File: src/rtl/fetch_pkg.sv
// fetch_pkg: shared types and constants for the instruction-fetch slice.
//   fetch_state_e : controller FSM encoding (IDLE / FETCH / REDIRECT)
//   PC_STEP       : byte increment between sequential fetches
//   INSTR_W       : instruction width
//   DEF_ADDR_W / DEF_DEPTH : default address width / fetch-queue depth
package fetch_pkg;
  localparam int PC_STEP    = 4;
  localparam int INSTR_W    = 32;
  localparam int DEF_ADDR_W = 8;
  localparam int DEF_DEPTH  = 2;

  typedef enum logic [1:0] {
    IDLE     = 2'd0,
    FETCH    = 2'd1,
    REDIRECT = 2'd2
  } fetch_state_e;
endpackage

File: src/rtl/fetch_queue.sv
// fetch_queue: DEPTH-entry circular FIFO of {instr, pc} pairs.
//   clk, reset      : clock, synchronous active-high reset
//   push/push_instr/push_pc : enqueue request and payload
//   pop             : dequeue the head (ignored when empty)
//   flush           : drop every entry; wins over push and pop
//   out_valid/out_instr/out_pc : head entry, zero when empty
//   count           : number of held entries
// A push while full is accepted only when a pop frees the head slot in the
// same cycle.
module fetch_queue
  import fetch_pkg::*;
#(
  parameter int ADDR_W = DEF_ADDR_W,
  parameter int DEPTH  = DEF_DEPTH,
  localparam int CNT_W = $clog2(DEPTH + 1)
) (
  input  logic               clk,
  input  logic               reset,
  input  logic               push,
  input  logic [INSTR_W-1:0] push_instr,
  input  logic [ADDR_W-1:0]  push_pc,
  input  logic               pop,
  input  logic               flush,
  output logic               out_valid,
  output logic [INSTR_W-1:0] out_instr,
  output logic [ADDR_W-1:0]  out_pc,
  output logic [CNT_W-1:0]   count
);
  localparam int PTR_W = (DEPTH > 1) ? $clog2(DEPTH) : 1;
  localparam logic [CNT_W-1:0] CNT_MAX  = CNT_W'(DEPTH);
  localparam logic [PTR_W-1:0] PTR_LAST = PTR_W'(DEPTH - 1);

  logic [DEPTH-1:0][INSTR_W-1:0] instr_q;
  logic [DEPTH-1:0][ADDR_W-1:0]  pc_q;
  logic [PTR_W-1:0]              rd_ptr, wr_ptr;
  logic                          pop_e, push_e;

  function automatic logic [PTR_W-1:0] ptr_inc(input logic [PTR_W-1:0] p);
    return (p == PTR_LAST) ? '0 : p + 1'b1;
  endfunction

  assign out_valid = (count != '0);
  assign pop_e     = pop && out_valid;
  assign push_e    = push && ((count != CNT_MAX) || pop_e);

  // Head is forced to zero when empty so the outputs never carry stale data.
  assign out_instr = out_valid ? instr_q[rd_ptr] : '0;
  assign out_pc    = out_valid ? pc_q[rd_ptr]    : '0;

  always_ff @(posedge clk) begin
    if (reset) begin
      rd_ptr  <= '0;
      wr_ptr  <= '0;
      count   <= '0;
      instr_q <= '0;
      pc_q    <= '0;
    end else if (flush) begin
      rd_ptr <= '0;
      wr_ptr <= '0;
      count  <= '0;
    end else begin
      if (push_e) begin
        instr_q[wr_ptr] <= push_instr;
        pc_q[wr_ptr]    <= push_pc;
        wr_ptr          <= ptr_inc(wr_ptr);
      end
      if (pop_e) rd_ptr <= ptr_inc(rd_ptr);
      case ({push_e, pop_e})
        2'b10:   count <= count + 1'b1;
        2'b01:   count <= count - 1'b1;
        default: count <= count;
      endcase
    end
  end
endmodule

File: src/rtl/fetch_controller.sv
// fetch_controller: PC register, fetch FSM and fetch queue front end.
//   clk, reset          : clock, synchronous active-high reset
//   fetch_en            : allow new fetches (queue keeps draining when low)
//   redirect_valid/redirect_target : one-cycle branch/jump redirect
//   imem_addr/imem_data : combinational instruction-memory read port
//   out_valid/out_ready/out_instr/out_pc : decode-side handshake
//   misalign_err        : sticky misaligned-redirect flag, present only
//                         when IFETCH_ALIGN_CHECK_EN is defined
// Optional feature macro: IFETCH_ALIGN_CHECK_EN (redirect alignment check).
module fetch_controller
  import fetch_pkg::*;
#(
  parameter int ADDR_W = DEF_ADDR_W,
  parameter int DEPTH  = DEF_DEPTH
) (
  input  logic               clk,
  input  logic               reset,
  input  logic               fetch_en,
  input  logic               redirect_valid,
  input  logic [ADDR_W-1:0]  redirect_target,
  output logic [ADDR_W-1:0]  imem_addr,
  input  logic [INSTR_W-1:0] imem_data,
  output logic               out_valid,
  input  logic               out_ready,
  output logic [INSTR_W-1:0] out_instr,
  output logic [ADDR_W-1:0]  out_pc
`ifdef IFETCH_ALIGN_CHECK_EN
  ,output logic              misalign_err
`endif
);
  localparam int CNT_W = $clog2(DEPTH + 1);
  localparam logic [CNT_W-1:0] CNT_MAX = CNT_W'(DEPTH);

  fetch_state_e        state, state_nxt;
  logic [ADDR_W-1:0]   pc, pc_nxt, tgt_eff;
  logic [CNT_W-1:0]    q_count;
  logic                q_pop, do_fetch;

  assign imem_addr = pc;
  assign q_pop     = out_valid && out_ready;

`ifdef IFETCH_ALIGN_CHECK_EN
  // Misaligned targets are rounded down to a word boundary and flagged.
  assign tgt_eff = {redirect_target[ADDR_W-1:2], 2'b00};

  always_ff @(posedge clk) begin
    if (reset)
      misalign_err <= 1'b0;
    else if (redirect_valid && (redirect_target[1:0] != 2'b00))
      misalign_err <= 1'b1;
  end
`else
  assign tgt_eff = redirect_target;
`endif

  // Redirect beats everything; a full queue only accepts a fetch when the
  // head leaves in the same cycle. PC wraps naturally at ADDR_W bits.
  always_comb begin
    state_nxt = state;
    pc_nxt    = pc;
    do_fetch  = 1'b0;
    if (redirect_valid) begin
      state_nxt = REDIRECT;
      pc_nxt    = tgt_eff;
    end else begin
      case (state)
        IDLE: if (fetch_en) state_nxt = FETCH;
        FETCH: begin
          if (!fetch_en) begin
            state_nxt = IDLE;
          end else if ((q_count != CNT_MAX) || q_pop) begin
            do_fetch = 1'b1;
            pc_nxt   = pc + ADDR_W'(PC_STEP);
          end
        end
        // One bubble: the target is fetched in the following FETCH cycle.
        REDIRECT: state_nxt = fetch_en ? FETCH : IDLE;
        default:  state_nxt = IDLE;
      endcase
    end
  end

  always_ff @(posedge clk) begin
    if (reset) begin
      state <= IDLE;
      pc    <= '0;
    end else begin
      state <= state_nxt;
      pc    <= pc_nxt;
    end
  end

  fetch_queue #(
    .ADDR_W (ADDR_W),
    .DEPTH  (DEPTH)
  ) u_queue (
    .clk        (clk),
    .reset      (reset),
    .push       (do_fetch),
    .push_instr (imem_data),
    .push_pc    (pc),
    .pop        (q_pop),
    .flush      (redirect_valid),
    .out_valid  (out_valid),
    .out_instr  (out_instr),
    .out_pc     (out_pc),
    .count      (q_count)
  );
endmodule

File: config.mk
export PLATFORM = ihp-sg13g2
export DESIGN_NAME = fetch_controller
export DESIGN_NICKNAME = d
export VERILOG_FILES = /design/src/rtl/fetch_pkg.sv /design/src/rtl/fetch_queue.sv /design/src/rtl/fetch_controller.sv
export SDC_FILE = /design/constraint.sdc
export NUM_CORES = 1
export LEC_CHECK = 0
export ABC_AREA = 1
export ABC_CLOCK_PERIOD_IN_PS = 1400
export BUFFER_PORTS_ARGS = -buffer_cell sg13g2_buf_2
export CAP_MARGIN = 25
export CORE_MARGIN = 17
export CORE_UTILIZATION = 35
export DETAILED_ROUTE_END_ITERATION = 6
export PLACE_DENSITY = 0.59
export SLEW_MARGIN = 20
export SYNTH_ARGS = -nofsm -noshare
export SYNTH_HDL_FRONTEND = slang
export SYNTH_SLANG_ARGS = --single-unit
File: constraint.sdc
create_clock -name clk -period 1.4 [get_ports clk]
set_input_delay 0.07 -clock clk [delete_from_list [all_inputs] [get_ports clk]]
set_output_delay 0.07 -clock clk [all_outputs]
set_load 0.01 [all_outputs]
# Word-level counts from Yosys, hierarchy flattened
# Index checks and enable logic that the tools add are counted.
# totals
reg_bits	94
inputBits	45
output_inout_bits	49
elab_cells	73
# classes
n_addsub	5
n_lt_le_gt_ge	3
n_eq_ne	9
n_mux	28
bitwise	1
n_reduce_logical	17
# ops
operator	count
32-bit two-way mux	4
64-bit bitwise mux	1
8-bit two-way mux	8
32-bit demux with 1-bit select	1
16-bit bitwise mux	1
2-bit nonzero test	5
8-bit by 3-bit adder with 8-bit output (second input constant)	1
8-bit demux with 1-bit select	1
1-bit two-way mux	7
2-bit two-way mux	3
2-bit != test (second input constant)	3
3-bit != test (second input constant)	2
2-bit one-hot mux with 3 select lines	1
2-bit AND reduction	3
2-bit by 1-bit equality test with 1-bit output (second input constant)	2
2-bit equality test (second input constant)	2
1-bit logical AND	4
1-bit by 2-bit < comparator with 1-bit output (second input constant)	2
2-bit one-hot mux with 2 select lines	1
3-bit AND reduction	1
1-bit adder (second input constant)	2
2-bit by 1-bit adder with 2-bit output (second input constant)	1
2-bit logical NOT	1
1-bit logical OR	2
other kinds (4)	4

# Depth between registers and ports, before layout
# Gate-level depths: netlist of run 1.
# depth
depth_word	10
mapped_depth	10
depth_no_buf	9

# Modules after synthesis
# Synthesis of run 1 repeated with hierarchy kept, for this count alone.
# unflattened
hier_cells	723
area_unflattened_um2	10186.0
# by_module_without_submodules
module	instances	cells_each	area_per_inst_um2	seq_area_each_um2
fetch_queue	1	643	9119.2	4115.1
fetch_controller	1	80	1066.9	489.9

# Worst setup path before layout of run 1
# No wires, ideal clock.
# synth_timing
path_kind	flip-flop to flip-flop
startpoint	register state[1]
endpoint	register u_queue.pc_q[5] (netlist bit)
setup_ps	125
arrival_ps	868
t_required_ps	1275
slack_ps	407
path_stages_with_launch	9
n_path_buf	3
synth_period_minus_slack_ps	993
path_cell_list	dfrbpq_1 -> inv_4 -> nor2b_2 -> nand3_1 -> nor2_2 -> buf_8 -> buf_16 -> buf_16 -> a21oi_2
# synth_between
elab_chain_len	5
# synth_lines
item	line	source
start, declared	fetch_controller.sv:34	fetch_state_e state, state_nxt;
start signal, assigned	fetch_controller.sv:88	state <= state_nxt;
2-bit by 1-bit equality test with 1-bit output	fetch_controller.sv:66	case (state)
1-bit two-way mux	fetch_controller.sv:66	
1-bit two-way mux	fetch_controller.sv:62	if (redirect_valid) begin
1-bit logical AND	fetch_queue.sv:44	assign push_e = push && ((count != CNT_MAX) || pop_e);
2-bit AND reduction (no source line)	--	
end signal, assigned by index	fetch_queue.sv:64	pc_q[wr_ptr] <= push_pc;
end, declared	fetch_queue.sv:34	logic [DEPTH-1:0][ADDR_W-1:0] pc_q;
# No other way between the ends.
# A chain may end at the register's enable or synchronous reset.

# Worst setup path in the final report of run 1
# layout_timing
startpoint	register u_queue.count[0]
endpoint	output port out_instr[14]
# layout_between
elab_chain_len	2
# layout_lines
item	line	source
start, declared	fetch_queue.sv:27	output logic [CNT_W-1:0] count
start signal, assigned	fetch_queue.sv:69	2'b10: count <= count + 1'b1;
start signal, assigned	fetch_queue.sv:70	2'b01: count <= count - 1'b1;
start signal, assigned	fetch_queue.sv:71	default: count <= count;
2-bit nonzero test	fetch_queue.sv:42	assign out_valid = (count != '0);
32-bit two-way mux	fetch_queue.sv:47	assign out_instr = out_valid ? instr_q[rd_ptr] : '0;
end, declared	fetch_controller.sv:25	output logic [INSTR_W-1:0] out_instr,
# No other way between the ends.

==> results.md, run 1 <==
- Synth-to-Final Area Change: 29.8%
- Die Span Y: 196 um
- Sequential element share of the synthesized area: 50.3%
- GR Util Metal2: 14.4%
- FP Rows: 42
- Worst slew pin tran: 0.272 ns
- Clk_skew: 0.00306 ns
- Leakage: 927 nW
- PnR worst setup slack: 0.106 ns
- Vias: 4167
- Final setup TNS: 0 ns
- Worst-Skew Late Latency: 0.30 ns
- Clock sink total: 94
- 1st-pass router iterations: 4
- TritonCTS buffer count: 17
- Metal3 GRT Util: 10.3%
- Synthesized instance count: 533
- Final nets: 852
- Share of the synthesized area in the top cell type: 50.3%
- Vias/cell: 5.16
- Core outline area: 25600 um2
- Hold Crit Depth: 3
- Max-Cap Viols: 0
- Metal4 Resource Use GR: 0%
- Slew margin rel.: 89.2%
- Yosys synthesis warning count: 1
- Failing checks: max-fanout violations
- I/O pin total: 94
- Peak supply drop: 16.1 mV
- #FFs+latches synth: 94
- Post-route DRC: 0
- Vias in the first global route: 4424
- I/O Buffers: 93
- Syn Std Cell Area: 9160 um2
- Min Clock Period, post-route: 1.29 ns
- HPWL after detailed placement: 13.3 mm
- Largest net degree at the start of global routing: 17
- GRT Util Overall: 6.06%
- Gpl congestion: 0.508
- Worst Path Required: 1.33 ns
- Final core occ: 46.4%
- Post-DRT Antenna Nets: 0
- Die Width: 196 um
- Max-fanout violation count: 1
- Final hold vios: 0
- Fraction of layout cells with a size suffix above 1: 27.3%
- Max Freq: 773 MHz
- Register clock-pin slew on the reported worst setup and hold paths: 0.03 ns
- Setup violations, final: 0
- Iteration-0 DRC Markers: 189
- # Taps: 0
- Die Area: 38300 um2
- CP Class: flip-flop to output port
- Crit-path max FO: 8
- Initial antenna violation count: 0
- Setup WS pre-CTS: 0.0914 ns
- H-tree levels: 4
- P per Cell Area: 546 nW/um2
- First-pass GRT wire length: 27.3 mm
- FF-to-FF path depth: 9
- CTS Buffer Depth: 2
- CP arrival: 1.22 ns
- Period Utilization, post-route: 92.5%
- Overflow after GRT: 0
- Initial Util: 35.8%
- Crit start category: flip-flop
- CP Capture Type: output port
- Wirelength, routed: 17.2 mm
- RSZ-0062 raised after global routing: no
- Busiest grt layer: Metal2
- TritonCTS clock tree: built
- Hold Path Class: input port to flip-flop
- Status: finished, violations left
- Unique cell type count in the Yosys netlist: 25
- Max Slew Vio Count: 0
- Wire length per cell: 21.3 um
- Root Buffer: buf_8
- Largest cells by area after synthesis: dfrbpq_1 (50%), o21ai_1 (12%), a21oi_2 (12%)
- Mapped Avg Cell Area: 17.2 um2
- Diode count: 0
- Largest area contributor in the netlist: dfrbpq_1
-- cells in the mapped netlist --
| master | instances |
|---|---|
| nand3_1 | 8 |
| nand2_1 | 16 |
| nor3_2 | 1 |
| nand4_1 | 1 |
| a22oi_1 | 4 |
| o21ai_1 | 126 |
| buf_8 | 9 |
| buf_2 | 8 |
| nand2_2 | 1 |
| inv_1 | 86 |
| nor2_2 | 3 |
| buf_16 | 10 |
| a21oi_1 | 54 |
| dfrbpq_1 | 94 |
| nand3b_1 | 1 |
| a21oi_2 | 78 |
| nor2_1 | 7 |
| nor3_1 | 2 |
| xor2_1 | 1 |
| nor2b_2 | 1 |
| nor2b_1 | 4 |
| buf_1 | 14 |
| inv_4 | 1 |
| inv_2 | 2 |
| tiehi | 1 |
-- power breakdown --
group	internal, mW	switching (mW)
registers	3.68	0.0163
logic	0.134	0.157
clock network	1.71	0.790
total	5.53	0.964
-- final timing paths --
path / startpoint / endpoint / slack [ns]
worst max-delay path: u_queue.count[0] / out_instr[14] / 0.11
worst max register to register: state[1] / u_queue.pc_q[13] / 0.13
worst min register to register: state[0] / state[0] / 0.30
worst min-delay path: redirect_target[6] / imem_addr[6] / 0.02
-- metal layers --
metal	part of all wire, %	wire [um]
Metal4	0.62	106
Metal2	53	9040
Metal5	0	0
Metal3	47	8050
-- final cells by class --
class | instances | area (um2)
clock buffer | 17 | 749
multi-input combinational | 308 | 3220
clock inverter | 2 | 10.9
sequential | 94 | 4600
timing repair buffer | 203 | 2130
fill | 1559 | 13700
tie | 94 | 682
inverter | 89 | 494
-- flip-flops by register name, indices dropped and copies added, names as in the netlist --
signal / flops
state: 2
u_queue.pc_q: 16
u_queue.instr_q: 64
u_queue.count: 2
u_queue.rd_ptr: 1
u_queue.wr_ptr: 1
imem_addr: 8
-- cell families (layout without fill, tap and decap cells) --
| group | Yosys count | after routing | share of synthesized area (%) |
|---|---|---|---|
| buffers and inverters | 130 | 311 | 14.6 |
| AOI/OAI and AO/OA | 262 | 262 | 30.7 |
| other | 1 | 94 | 0.0792 |
| xor gates and xnor gates | 1 | 1 | 0.158 |
| DFF | 94 | 94 | 50.3 |
| and+or+nand+nor | 45 | 45 | 4.26 |
-- cells in the final DEF (no fill, tap or decap), types with 2 or more instances in the layout --
cell type | synthesis | final
a21oi_1 | 54 | 53
a21oi_2 | 78 | 79
a22oi_1 | 4 | 4
buf_1 | 14 | 50
buf_16 | 10 | 16
buf_2 | 8 | 107
buf_8 | 9 | 7
dfrbpq_1 | 94 | 94
dlygate4sd3_1 | 0 | 39
inv_1 | 86 | 88
inv_2 | 2 | 2
nand2_1 | 16 | 15
nand2_2 | 1 | 2
nand3_1 | 8 | 8
nor2_1 | 7 | 7
nor2_2 | 3 | 3
nor2b_1 | 4 | 4
nor3_1 | 2 | 2
o21ai_1 | 126 | 126
tiehi | 1 | 94
-- critical path: stages (launching register included) --
cell	delay, ns
dfrbpq_1	0.21
inv_2	0.07
nand2_2	0.06
buf_8	0.09
buf_1	0.18
o21ai_1	0.08
a21oi_1	0.11
buf_2	0.12
-- through the flow --
step                      hold slack (ns)  std cells  power (mW)  cell area, um2
after floorplan                     0.156        626        3.87            9830
after global placement              0.240        747        3.95           10400
after detailed placement            0.242        747        3.95           10400
after CTS                        0.000804        805        6.56           11800
after global routing             0.000922        807        6.69           11900
final                              0.0191        807        6.49           11900
-- what timing repair did --
item / CTS / global route
gates resized for setup: 3 / 8
gates cloned: 0 / 0
endpoints found under the setup margin: 15 / 38
endpoints found under the hold margin: 71 / 0
pin swaps: 0 / 0
setup buffers: 0 / 2
hold buffers: 39 / 0
(Power assumes the default switching activity.)
==> inputs of run 2 (changes only) <==
--- a/config.mk
+++ b/config.mk
@@ -5,7 +5,7 @@
 export SDC_FILE = /design/constraint.sdc
 export NUM_CORES = 1
 export LEC_CHECK = 0
-export ABC_AREA = 1
+export ABC_AREA = 0
 export ABC_CLOCK_PERIOD_IN_PS = 1400
 export BUFFER_PORTS_ARGS = -buffer_cell sg13g2_buf_2
 export CAP_MARGIN = 25
@@ -13,7 +13,7 @@
 export CORE_UTILIZATION = 35
 export DETAILED_ROUTE_END_ITERATION = 6
 export PLACE_DENSITY = 0.59
-export SLEW_MARGIN = 20
+export SLEW_MARGIN = 10
 export SYNTH_ARGS = -nofsm -noshare
 export SYNTH_HDL_FRONTEND = slang
 export SYNTH_SLANG_ARGS = --single-unit
==> results.md, run 2 <==
- Status: finished, violations left
- Failing checks: max-fanout violations
- 1st-pass router iterations: 4 (unchanged)
- Sequential element share of the synthesized area: 47.6% (-2.7 points)
- FP Rows: 43 (+2.4%)
- Commonest non-fill, non-tap cell in the layout: nand2_1
- Vias: 4279 (+2.7%)
- Metal2 Routed Length: 10.5 mm (+17%)
- Post-synthesis compound-gate area fraction: 17.6% (-13 points)
- Overflow after GRT: 0 (unchanged)
- Filler cell count: 1607 (+3.1%)
- Unique cell type count in the Yosys netlist: 26 (+4.0%)
- Wirelength, routed: 19.0 mm (+10%)
- Final setup TNS: 0 ns (unchanged)
- Final nets: 886 (+4.0%)
- Mapped Avg Cell Area: 17.0 um2 (-1.1%)
- Crit start category: flip-flop
- Worst-Skew Late Latency: 0.30 ns (about the same)
- P per Cell Area: 517 nW/um2 (-5.3%)
- Synth-to-Final Area Change: 30.4%
- TritonCTS clock tree: built
- Largest net degree at the start of global routing: 17 (unchanged)
- Finished Cell Area: 12600 um2 (+6.1%)
- Wire length per cell: 22.5 um (+5.8%)
- Most frequent cells in the layout: nand2_1 (129), buf_2 (112), dfrbpq_1 (94), tiehi (94)
- Vias/cell: 5.09 (-1.5%)
- Gpl congestion: 0.501 (-1.4%)
- Max-fanout violation count: 1 (unchanged)
- Post-synthesis simple-gate area fraction: 24.5% (+20 points)
- Metal4 Wirelength: 127 um (+20%)
- Xor/xnor share of the synthesized area: 1.35% (+1.2 points)
- RSZ-0062 raised after global routing: no
- I/O pin total: 94 (unchanged)
- H-tree levels: 4 (unchanged)
- Number of flip-flops in the largest register: 64 (unchanged)
- Slew margin rel.: 89.2% (about the same)
- Die Width: 200 um (+2.3%)
- Core outline area: 26900 um2 (+5.1%)
- Max Freq: 810 MHz (+4.8%)
- Post-route DRC: 0 (unchanged)
- CTS Buffer Depth: 2 (unchanged)
- Max Slew Vio Count: 0 (unchanged)
- Mux share of post-synthesis cell area: 0.188% (+0.19 points)
- # Taps: 0 (unchanged)
- Top Metal Used: Metal5
- Min Clock Period, post-route: 1.24 ns (-0.0592 ns)
- Setup violations, final: 0 (unchanged)
- CP Capture Type: output port
- Vias in the first global route: 4768 (+7.8%)
- Share of the synthesized area in the top cell type: 47.6% (-2.7 points)
- First-pass GRT wire length: 30.3 mm (+11%)
- Synthesized instance count: 569 (+6.8%)
- WHS: 0.0718 ns (+0.0527 ns)
- HPWL after detailed placement: 14.9 mm (+12%)
- Commonest cells post-synth: nand2_1 (129), dfrbpq_1 (94), a21oi_2 (81), nand2_2 (81), a21oi_1 (51)
- Clk_skew: 0.00274 ns (-0.000322 ns)
- Syn Std Cell Area: 9670 um2 (+5.6%)
- Synth Flop Type: dfrbpq_1
- CP Class: flip-flop to output port
- Initial antenna violation count: 0 (unchanged)
- Worst Path Required: 1.33 ns (about the same)
- Post-DRT Antenna Nets: 0 (unchanged)
- #FFs+latches synth: 94 (unchanged)
- Root Buffer: buf_8
- Iteration-0 DRC Markers: 225 (+19%)
- CP arrival: 1.17 ns (-0.05 ns)
- Hold Path Class: input port to flip-flop
- Die Area: 40100 um2 (+4.6%)
- Max-Cap Viols: 0 (unchanged)
- Cell with the most instances after synthesis: nand2_1
- Crit-path max FO: 8 (unchanged)
- Die Span Y: 200 um (+2.3%)
- Diode count: 0 (unchanged)
- Initial Util: 35.9% (+0.16 points)
- TritonCTS buffer count: 17 (unchanged)
- Final hold vios: 0 (unchanged)
- Placed cell area: 11100 um2 (+6.5%)
- Metal3 Wirelength: 8.28 mm (+2.9%)
- Clock sink total: 94 (unchanged)
- Register clock-pin slew on the reported worst setup and hold paths: 0.03 ns (about the same)
- Largest cells by area after synthesis: dfrbpq_1 (48%), a21oi_2 (12%), nand2_1 (9.7%)
- Largest area contributor in the netlist: dfrbpq_1
- Period Utilization, post-route: 88.2% (-4.2 points)
- Fraction of layout cells with a size suffix above 1: 36.1% (+8.9 points)
- GRT Util Overall: 6.57% (+0.51 points)
- Yosys synthesis warning count: 1 (unchanged)
- Worst slew pin tran: 0.272 ns (+0.000126 ns)
- Leakage: 970 nW (+4.6%)
- Main combinational cell family by area after synthesis: simple AND/OR/NAND/NOR gates
- Reg with most FFs: u_queue.instr_q
- Peak supply drop: 8.13 mV (-50%)
- I/O Buffers: 93 (unchanged)
==> run 2: cell types whose count changed in the layout (fill, tap and decap cells not counted), sizes merged, moves of 4 or more <==
| cell | previous run | this run |
|---|---|---|
| o21ai | 126 | 7 |
| dlygate4sd3 | 39 | 45 |
| inv | 91 | 7 |
| nand2 | 17 | 210 |
| nand3 | 8 | 4 |
| nor2b | 5 | 1 |
| nor2 | 10 | 6 |
| nand2b | 0 | 40 |
| xor2 | 1 | 8 |
| a22oi | 4 | 0 |
==> run 2: cell families after synthesis <==
kind of cell / after synthesis
AOI/OAI and AO/OA: 139
DFF: 94
other: 1
xor gates and xnor gates: 9
and+or+nand+nor: 270
buffers and inverters: 55
muxes: 1
==> run 2: routing by layer <==
metal / vias to the layer above / track usage [%]
Metal1: 2361 / -
Metal2: 1880 / 16.3
Metal3: 34 / 10.6
Metal4: 4 / 0
Metal5: - / 0
==> run 2: per-stage QoR <==
step | power, mW | util [%] | worst slack (ns) | instances
after floorplan | 3.84 | - | 0.354 | 662
after global placement | 3.94 | 41.3 | 0.191 | 777
after detailed placement | 3.94 | 41.3 | 0.188 | 777
after CTS | 6.57 | 46.8 | 0.0863 | 841
after global routing | 6.71 | 46.9 | 0.0315 | 841
final | 6.52 | 46.9 | 0.165 | 841
==> run 2: power by group <==
group,internal [mW],switching [mW]
sequential,3.67,0.0201
clock,1.71,0.821
combinational,0.144,0.153
==> run 2: repair_timing <==
| item | 4_1_cts | 5_1_grt |
|---|---|---|
| resized for setup | 1 | 3 |
| setup buffers | 0 | 0 |
| endpoints found under the setup margin | 2 | 7 |
| hold buffers | 45 | 0 |
| hold endpoints to repair | 74 | 0 |
| pin swaps | 0 | 0 |
==> run 2: area by class of cell <==
cell class | instances | area, um2 | share of cell area (%)
sequential | 94 | 4600 | 36.5
multi-input combinational | 419 | 4220 | 33.5
timing repair buffer | 210 | 2320 | 18.4
clock buffer | 17 | 749 | 5.94
tie | 94 | 682 | 5.41
inverter | 5 | 29.0 | 0.230
clock inverter | 2 | 10.9 | 0.0863
==> run 2: path summary, 6_finish.rpt <==
kind	start	endpoint	slack, ns	cells past startpoint
hold reg to reg	state[1]	state[0]	0.26	1
hold / removal	out_ready	u_queue.count[1]	0.07	4
setup reg to reg	u_queue.count[1]	u_queue.instr_q[40]	0.18	7
setup / recovery	u_queue.count[1]	out_instr[9]	0.16	5
==> run 2: critical path, stage by stage, from the launching register on <==
cell and delay [ns]:
dfrbpq_1 0.23, nor2_2 0.19, buf_2 0.15, buf_2 0.14
a21oi_1 0.06, buf_2 0.10
